$ cat src/rtl/flt_coef_seq_pkg.sv
// Shared types and constants for the floating-point coefficient sequencer.
// Holds the FSM state enum, operand class codes and ROM address map.
package flt_coef_seq_pkg;

    typedef enum logic [1:0] {
        ST_IDLE = 2'd0,
        ST_RUN  = 2'd1,
        ST_SPEC = 2'd2
    } state_t;

    typedef enum logic [1:0] {
        CLS_NORMAL = 2'b00,
        CLS_ZERO   = 2'b01,
        CLS_INF    = 2'b10,
        CLS_NAN    = 2'b11
    } in_class_t;

    localparam logic [3:0] ADDR_COEF_BASE   = 4'd0;
    localparam logic [3:0] ADDR_INF_RESULT  = 4'd7;
    localparam logic [3:0] ADDR_ZERO_RESULT = 4'd8;
    localparam logic [3:0] ADDR_NAN_RESULT  = 4'd9;

    // First ROM address to fetch for a given operand class
    function automatic logic [3:0] start_addr(input logic [1:0] cls);
        logic [3:0] a;
        unique case (cls)
            CLS_NORMAL: a = ADDR_COEF_BASE;
            CLS_ZERO:   a = ADDR_ZERO_RESULT;
            CLS_INF:    a = ADDR_INF_RESULT;
            CLS_NAN:    a = ADDR_NAN_RESULT;
            default:    a = ADDR_COEF_BASE;
        endcase
        return a;
    endfunction

endpackage

$ cat src/rtl/floating_point_coef_seq.sv
// Coefficient fetch sequencer driving an external registered-output ROM.
// FLT_COEF_SEQ_SPECIAL_EN enables class decoding and the special-result beat.
module floating_point_coef_seq
    import flt_coef_seq_pkg::*;
#(
    parameter int EXP_WIDTH = 8,
    parameter int MAN_WIDTH = 23,
    parameter int NUM_COEF  = 7
) (
    input  logic       clk,
    input  logic       rst,
    input  logic       in_valid,
    output logic       in_ready,
    input  logic [1:0] in_class,
    output logic [3:0] rom_rd_addr,
    output logic       coef_valid,
    input  logic       coef_ready,
    output logic [3:0] coef_idx,
    output logic       coef_first,
    output logic       coef_last,
    output logic       coef_special,
    output logic       busy
);

    localparam logic [3:0] LAST_IDX = 4'(NUM_COEF - 1);
    localparam int word_width_unused = 1 + EXP_WIDTH + MAN_WIDTH;

    state_t     state_q;
    state_t     state_d;
    logic [3:0] idx_q;
    logic [3:0] start_w;
    logic       spec_start;
    logic       accept;
    logic       xfer;
    logic       last_beat;

`ifdef FLT_COEF_SEQ_SPECIAL_EN
    assign start_w    = start_addr(in_class);
    assign spec_start = (in_class != CLS_NORMAL);
`else
    logic class_unused;
    assign class_unused = ^in_class;
    assign start_w      = ADDR_COEF_BASE;
    assign spec_start   = 1'b0;
`endif

    assign in_ready  = rst | (state_q == ST_IDLE);
    assign accept    = in_valid & in_ready & ~rst;
    assign xfer      = coef_valid & coef_ready;
    assign last_beat = (state_q == ST_SPEC) |
                       ((state_q == ST_RUN) & (idx_q == LAST_IDX));
    assign coef_idx  = idx_q;

    // State register
    always_ff @(posedge clk) begin
        if (rst) begin
            state_q <= ST_IDLE;
        end else begin
            state_q <= state_d;
        end
    end

    // Index register tracks the address whose data the ROM now presents
    always_ff @(posedge clk) begin
        if (rst) begin
            idx_q <= 4'd0;
        end else begin
            idx_q <= rom_rd_addr;
        end
    end

    // Next-state logic
    always_comb begin
        state_d = state_q;
        unique case (state_q)
            ST_IDLE: begin
                if (accept) begin
                    state_d = spec_start ? ST_SPEC : ST_RUN;
                end
            end
            ST_RUN, ST_SPEC: begin
                if (xfer && last_beat) begin
                    state_d = ST_IDLE;
                end
            end
            default: state_d = ST_IDLE;
        endcase
    end

    // Outputs and ROM address; a stall re-presents idx_q so dout holds
    always_comb begin
        rom_rd_addr  = 4'd0;
        coef_valid   = 1'b0;
        coef_first   = 1'b0;
        coef_last    = 1'b0;
        coef_special = 1'b0;
        busy         = 1'b0;
        if (!rst) begin
            unique case (state_q)
                ST_IDLE: begin
                    if (accept) begin
                        rom_rd_addr = start_w;
                    end
                end
                ST_RUN: begin
                    coef_valid = 1'b1;
                    busy       = 1'b1;
                    coef_first = (idx_q == ADDR_COEF_BASE);
                    coef_last  = (idx_q == LAST_IDX);
                    if (coef_ready && (idx_q < LAST_IDX)) begin
                        rom_rd_addr = idx_q + 4'd1;
                    end else begin
                        rom_rd_addr = idx_q;
                    end
                end
                ST_SPEC: begin
                    coef_valid  = 1'b1;
                    busy        = 1'b1;
                    coef_first  = 1'b1;
                    coef_last   = 1'b1;
`ifdef FLT_COEF_SEQ_SPECIAL_EN
                    coef_special = 1'b1;
`endif
                    rom_rd_addr = idx_q;
                end
                default: ;
            endcase
        end
    end

endmodule

$ cat config.mk
export PLATFORM = asap7
export DESIGN_NAME = floating_point_coef_seq
export DESIGN_NICKNAME = d
export VERILOG_FILES = /design/src/rtl/flt_coef_seq_pkg.sv /design/src/rtl/floating_point_coef_seq.sv
export SDC_FILE = /design/constraint.sdc
export NUM_CORES = 1
export LEC_CHECK = 0
export ABC_CLOCK_PERIOD_IN_PS = 158
export BUFFER_PORTS_ARGS = -buffer_cell BUFx2_ASAP7_75t_R
export CORE_AREA = 1 1 5.1 5.3
export CORNER = TC
export DETAILED_ROUTE_END_ITERATION = 12
export DIE_AREA = 0 0 6.1 6.3
export PLACE_DENSITY_LB_ADDON = 0.08
export REMOVE_ABC_BUFFERS = 1
export SLEW_MARGIN = 20
export SYNTH_ARGS = -nofsm -noshare
export SYNTH_HDL_FRONTEND = slang
export SYNTH_SLANG_ARGS = --single-unit
$ cat constraint.sdc
# times in ps, capacitances in fF
create_clock -name clk -period 158 [get_ports clk]
set_input_delay 0 -clock clk [delete_from_list [all_inputs] [get_ports clk]]
set_output_delay 0 -clock clk [all_outputs]
set_load 2 [all_outputs]
==> out/results.ini, run 1 <==
[hold_path]
hold_depth = 4
worstHoldStart = in_valid
hold_path_class = in2reg

[cts]
cts_root_buf = BUFx2
clk_latency_ps = 36
cts_max_level = 1
cts_tree = done
cts.path.max_buffers = 2
numCtsBuffers = 3
numClockSinks = 5
clk_pin_slew_ps = 13

[yosys]
syn-cell-area_um2 = 4.56
synth-main-ff-cell = DFFHQNx1
yosysWarnings = 1
ys_seq_area_share_pct = 31.9
synth_area_per_cell_um2 = 0.134
async_flop_share_pct = 0
yosysUniqueCellTypes = 21
synth_cells = 34
ys_ff_latch = 5

[floorplan]
num_rows = 15
die_area_um2 = 38.4
ios = 20
die_height_um = 6.30
coreArea_um2 = 16.4
start_util_pct = 27.8
dieWidth_um = 6.10

[layout]
drive_gt1_share_pct = 77.1
finalNonFillerCells = 100
nNetsFinal = 77
layout_common_cells = 15 x BUFx2, 13 x BUFx3, 11 x BUFx6f, 4 x DFFHQNx1, 3 x AND2x2
final_common_cell = BUFx2
antenna_cells = 0
syn_to_final_growth_pct = 106

[grt]
grt_pass1_vias = 475
grt_pass1_wl_um = 200
track_usage_pct = 4.42
grt-ovfl-total = 0
grt_start_max_net_pins = 7

[sta]
fin_setup_tns_ps = -283
rsz0062_at_grt = yes
finalCriticalPeriod_ps = 204
finalCritPeriodShare_pct = 129
max_slew_margin_pct = 87.3
whs_ps = 7.54
finalHoldViolations = 0
setup_viol = 12
fin_ws_ps = -46.3
tightest_slew_ps = 40.6
max_freq_mhz = 4900
skew_ps = 1.84
maxSlewViolCount = 0

[placement]
place_inst = 83
portBuffers = 16
dp_slack_ps = -10.4
gp_congestion = 0.482
dp_hpwl_um = 84.4

[critical_path]
timing.critical_path.from = coef_idx[3]
critical_path_class = reg2out
reg2reg_from = coef_idx[0]
critical_path.max_fanout = 3
end_kind = output pin
regToRegSetupSlack_ps = -21
startpoint_type = flip-flop
crit_required_ps = 158
rr_worst_depth = 4
crit_arrival_ps = 204

[drt]
num_vias = 448
drt-m2-wl_um = 39
wl_per_cell_um = 1.27
highest_layer = M5
drt_pass1_iterations = 2
route.m3.wl_um = 62
dr.first_iter.drc_count = 2
drc = 0
via_per_inst = 4.48
routed_wl_um = 127
wl_m4_um = 16
antenna_left = 0

[pwr]
pwr_density_cell_nw_per_um2 = 11600
power.total_w = 0.000109
leakage_nw = 12.0
peakVddDrop_mv = 3.39

[run_status]
failed_checks = setup timing
status = finished with violations

[run]
drv_cap = 0

-- cell families (layout without fill, tap and decap cells) --
kind of cell,Yosys count,count (layout),share of synthesized area (%)
XOR/XNOR,1,1,3.51
AO/OA/AOI/OAI,5,5,14.7
flip-flops,5,5,31.9
buffers and inverters,10,46,20.4
other,1,1,0.958
AND/OR/NAND/NOR,12,12,28.4
-- through the flow --
step | area, µm² | util, %
finish | 9.42 | 57.4
global placement | 6.72 | 41.0
floorplan | 4.07 | -
global route | 9.42 | 57.4
detailed placement | 6.72 | 41.0
CTS | 8.85 | 54.0
-- metal layers --
metal  vias up  track usage [%]
M3          27             8.30
M6           0                0
M7           -                0
M2         228             6.25
M4          13             4.59
M5           0             2.94
M1         180                -
-- power breakdown --
| group | internal, W | switching, W | leakage [nW] |
|---|---|---|---|
| logic | 0.0000169 | 0.0000106 | 10.6 |
| clock network | 0.0000253 | 0.0000162 | 0.273 |
| registers | 0.0000388 | 0.00000112 | 1.16 |
| total | 0.0000810 | 0.0000279 | 12.0 |
-- cell usage after synthesis (2+ instances only) --
master | count | area (µm²)
BUFx2 | 2 | 0.146
INVx2 | 2 | 0.117
AND3x1 | 2 | 0.175
INVx1 | 3 | 0.131
DFFHQNx1 | 5 | 1.46
AND2x2 | 4 | 0.350
AOI21x1 | 2 | 0.233
-- worst max-delay path, cell delays in order (launching register included) --
cell	delay [ps]
DFFHQNx1	58
OA211x2	43
XNOR2x2	30
AND2x2	21
BUFx6f	16
-- final cells by class --
cell class,instances,area (µm²)
multi-input cells,18,2.45
fillers,94,6.98
repair buffers,36,3.81
clock buffers,4,0.292
inverters,6,0.481
well taps,30,0.875
tie cells,1,0.0437
flip-flops and latches,5,1.47
-- final timing paths --
check / to
hold / removal: state_q[0]
setup reg to reg: state_q[0]
hold reg to reg: coef_idx[1]
setup / recovery: rom_rd_addr[0]
-- flip-flops by register name, summed over array words and instances, names as in the netlist --
register	flops
coef_idx	4
state_q	1
-- timing repair --
action                     in CTS  in global routing
resized for setup              30                  8
pin swaps                       8                  2
hold endpoints to repair        1                  0
setup buffers                   6                  3
setup endpoints to repair      13                 13
hold buffers                    5                  0
No activity file was read; power rests on OpenSTA's default activity.
==> run 2: changes to the inputs <==
--- a/config.mk
+++ b/config.mk
@@ -13,6 +13,7 @@
 export DIE_AREA = 0 0 6.1 6.3
 export PLACE_DENSITY_LB_ADDON = 0.08
 export REMOVE_ABC_BUFFERS = 1
+export SKIP_CTS_REPAIR_TIMING = 1
 export SLEW_MARGIN = 20
 export SYNTH_ARGS = -nofsm -noshare
 export SYNTH_HDL_FRONTEND = slang
==> out/results.ini, run 2 (synthesis gave the netlist of run 1 again) <==
[run]
drv_cap = 0

[floorplan]
dieWidth_um = 6.10
die_area_um2 = 38.4
num_rows = 15
coreArea_um2 = 16.4
ios = 20
start_util_pct = 27.8
die_height_um = 6.30

[drt]
routed_wl_um = 111
drc = 0
antenna_left = 0
via_per_inst = 4.34
num_vias = 425
dr.first_iter.drc_count = 5
drt_pass1_iterations = 2
wl_per_cell_um = 1.13

[critical_path]
critical_path_class = reg2out
critical_path.max_fanout = 3
cp_num_buf_inv = 1
cpLargestDelayFamily = flip-flops
startpoint_type = flip-flop
crit_chain = OA211x2, XNOR2x2, AND2x4, BUFx6f
end_kind = output pin
critical_path.max_stage_delay_ps = 58
crit_required_ps = 158
cpMaxStageDelayCell = DFFHQNx1
crit_arrival_ps = 204

[sta]
fin_ws_ps = -46.3
skew_ps = 2.08
finalHoldViolations = 0
tightest_slew_ps = 42.0
finalCritPeriodShare_pct = 129
max_slew_margin_pct = 86.9
rsz0062_at_grt = yes
max_freq_mhz = 4900
maxSlewViolCount = 0
setup_viol = 12
finalCriticalPeriod_ps = 204

[layout]
largest_reg_flops = 4
layout_common_cells = 15 x BUFx2, 14 x BUFx3, 8 x BUFx6f, 4 x DFFHQNx1
drive_gt1_share_pct = 75.0
final_common_cell = BUFx2
nNetsFinal = 75
antenna_cells = 0
fillers = 96
syn_to_final_growth_pct = 96.1
final_core_util_pct = 54.6

[cts]
numCtsBuffers = 3
numClockSinks = 5
cts_max_level = 1
clk_latency_ps = 36
cts.path.max_buffers = 2
clk_pin_slew_ps = 13
cts_tree = done
cts_root_buf = BUFx2

[grt]
grt_pass1_wl_um = 173
track_usage_pct = 3.81
grt_start_max_net_pins = 8
grt-ovfl-total = 0
grt_pass1_vias = 397

[run_status]
status = finished with violations
failed_checks = setup timing

[placement]
portBuffers = 16
dp_hpwl_um = 84.4
gp_congestion = 0.482

[hold_path]
hold_path_class = in2reg

[pwr]
pwr_density_cell_nw_per_um2 = 12000
power.total_w = 0.000108
leakage_nw = 11.1
peakVddDrop_mv = 2.47

## run 2: path summary, 6_finish.rpt
path                     from        endpoint  slack [ps]  cells after the start
setup / recovery  coef_idx[3]  rom_rd_addr[0]         -46                      4
hold / removal       in_valid      state_q[0]           8                      4
setup reg to reg  coef_idx[0]      state_q[0]         -22                      4
hold reg to reg   coef_idx[0]     coef_idx[1]          84                      2
## run 2: routing by layer
layer | share of wire [%] | routed length, µm | GRT usage [%] | up-vias
M4 | 14 | 16 | 4.24 | 11
M1 | - | - | - | 176
M7 | 0 | 0 | 0 | -
M5 | 6.3 | 7 | 2.72 | 0
M3 | 46 | 51 | 6.27 | 33
M2 | 32 | 36 | 6.04 | 205
M6 | 0 | 0 | 0 | 0
## run 2: layout make-up
type                    instances  area [µm²]  area share (%)
repair buffers                 34        3.46            38.6
multi-input cells              18        2.33            26.1
inverters                       6       0.481            5.37
clock buffers                   4       0.292            3.26
flip-flops and latches          5        1.47            16.4
tie cells                       1      0.0437           0.489
well taps                      30       0.875            9.77
## run 2: through the flow
stage,cell area (µm²),setup slack [ps],hold WS (ps),TNS (ps),std cells
6_report,8.95,-46.3,8.26,-289,98
5_1_grt,8.95,-50.7,7.70,-341,98
3_3_place_gp,6.72,-8.62,15.2,-46.2,83
3_5_place_dp,6.72,-10.4,15.8,-55.4,83
2_1_floorplan,4.07,-24.6,-1.89,-40.9,30
4_1_cts,7.01,-52.1,-24.4,-315,87
## run 2: worst min-delay path, delay by kind of cell
kind	cells	cell delay, ps
AO/OA/AOI/OAI	1	16
buffers and inverters	3	39
## run 2: report_power, final
| group | total (W) | internal [W] | switching (W) |
|---|---|---|---|
| Sequential | 0.0000400 | 0.0000388 | 0.00000114 |
| Combinational | 0.0000264 | 0.0000161 | 0.0000102 |
| Clock | 0.0000414 | 0.0000253 | 0.0000160 |
==> run 3: changes to the inputs <==
--- a/config.mk
+++ b/config.mk
@@ -6,11 +6,12 @@
 export NUM_CORES = 1
 export LEC_CHECK = 0
 export ABC_CLOCK_PERIOD_IN_PS = 158
-export BUFFER_PORTS_ARGS = -buffer_cell BUFx2_ASAP7_75t_R
+export CAP_MARGIN = 20
 export CORE_AREA = 1 1 5.1 5.3
 export CORNER = TC
 export DETAILED_ROUTE_END_ITERATION = 12
 export DIE_AREA = 0 0 6.1 6.3
+export DONT_BUFFER_PORTS = 1
 export PLACE_DENSITY_LB_ADDON = 0.08
 export REMOVE_ABC_BUFFERS = 1
 export SKIP_CTS_REPAIR_TIMING = 1
==> out/results.ini, run 3 (synthesis gave the netlist of run 1 again) <==
[critical_path]
critical_path.max_fanout = 5
reg2reg_from = state_q[0]
regToRegSetupSlack_ps = -17
critical_path.reg2reg.endpoint = state_q[0]
end_kind = output pin
rr_worst_depth = 5
critical_path.max_stage_delay_ps = 55
crit_required_ps = 158
cpMaxStageDelayCell = DFFHQNx1
startpoint_type = flip-flop
crit_arrival_ps = 190
critical_path_class = reg2out
crit_chain = OR2x6, INVx11, AND5x2, BUFx6f
timing.critical_path.from = state_q[0]

[drt]
via_per_inst = 4.40
drt_pass1_iterations = 2
antenna_left = 0
num_vias = 396
dr.first_iter.drc_count = 7
routed_wl_um = 110
drc = 0
wl_per_cell_um = 1.22

[floorplan]
num_rows = 15
coreArea_um2 = 16.4
dieWidth_um = 6.10
die_area_um2 = 38.4
start_util_pct = 27.8
die_height_um = 6.30
ios = 20

[sta]
tightest_slew_ps = 43.7
skew_ps = 1.64
fin_ws_ps = -32.2
maxSlewViolCount = 0
finalCriticalPeriod_ps = 190
finalHoldViolations = 0
rsz0062_at_grt = yes
fin_setup_tns_ps = -218
finalCritPeriodShare_pct = 120
setup_viol = 11
max_freq_mhz = 5260
max_slew_margin_pct = 86.3

[pwr]
p_seq_share_pct = 39.9
pwr-share-comb_pct = 19.0
switching_share_pct = 25.5
leakage_nw = 9.30
pwr_density_cell_nw_per_um2 = 12600
p_int_w = 0.0000746
p_sw_w = 0.0000256
peakVddDrop_mv = 2.98
power.total_w = 0.000100
clockPowerShare_pct = 41.1

[run_status]
status = finished with violations
failed_checks = setup timing

[grt]
grt_pass1_vias = 337
grt-ovfl-total = 0
track_usage_pct = 3.25
grt_pass1_wl_um = 144
grt_start_max_net_pins = 8

[hold_path]
hold_depth = 3
holdPathEnd = coef_idx[2]
worstHoldStart = rst
hold_path_class = in2reg

[layout]
layout_common_cells = 13 x BUFx3, 12 x BUFx2, 5 x BUFx6f, 4 x DFFHQNx1
final_common_cell = BUFx3
syn_to_final_growth_pct = 74.7
finalNonFillerCells = 90
fillers = 88
drive_gt1_share_pct = 73.3
post-route-cell-area_um2 = 7.98
antenna_cells = 0
nNetsFinal = 67
largest_reg_flops = 4

[placement]
gp_congestion = 0.486
dp_hpwl_um = 79.4
dp_slack_ps = -8.52
portBuffers = 0
place_inst = 74
dpl_cell_area_um2 = 6.17

[cts]
clk_pin_slew_ps = 13
cts.path.max_buffers = 2
cts_max_level = 1
cts_root_buf = BUFx2
numClockSinks = 5
cts_tree = done
numCtsBuffers = 3
clk_latency_ps = 36

[run]
drv_cap = 0

[run 3: cell types whose count changed in the layout (fill, tap and decap cells not counted), sizes merged]
cell  before  now
BUF       38   30
[run 3: power groups by stage]
| stage | Clock, W | Sequential, W | Combinational [W] |
|---|---|---|---|
| after global placement | 0 | 0.0000408 | 0.0000137 |
| after floorplan | 0 | 0.0000408 | 0.00000911 |
| final | 0.0000412 | 0.0000400 | 0.0000190 |
| after detailed placement | 0 | 0.0000408 | 0.0000137 |
| after CTS | 0.0000417 | 0.0000398 | 0.0000138 |
| after global routing | 0.0000436 | 0.0000400 | 0.0000198 |
[run 3: per-stage QoR]
step / hold slack, ps / utilization (%)
after global placement: -1.74 / 37.6
after global routing: 3.25 / 48.6
final: 3.66 / 48.6
after CTS: -40.1 / 39.4
after floorplan: -1.89 / -
after detailed placement: -0.547 / 37.6
[run 3: critical path: cells and delay by family (launching register included)]
family        cells  cell delay [ps]
simple gates      2               69
flops             1               55
buf+inv           2               28
[run 3: how the worst max path moves through the flow]
stage | to | cells after the start | slack [ps]
2_1_floorplan | state_q[0] | 4 | -25
3_3_place_gp | state_q[0] | 4 | -8
3_5_place_dp | state_q[0] | 4 | -9
4_1_cts | coef_last | 4 | -45
5_1_grt | coef_last | 4 | -37
6_report | coef_last | 4 | -32
[run 3: area by class of cell]
| type | instances | area (µm²) | share of cell area, % |
|---|---|---|---|
| clock buffer | 4 | 0.292 | 3.66 |
| inverter | 6 | 0.496 | 6.22 |
| multi-input combinational | 18 | 2.35 | 29.4 |
| sequential | 5 | 1.47 | 18.5 |
| tap | 30 | 0.875 | 11.0 |
| tie | 1 | 0.0437 | 0.548 |
| timing repair buffer | 26 | 2.45 | 30.7 |
[run 3: routing by layer]
metal	GRT usage (%)	vias to the layer above	wire length [µm]
M1	-	160	-
M2	5.62	196	34
M3	5.21	31	55
M4	4.13	9	15
M5	1.52	0	4
M6	0	0	0
M7	0	-	0
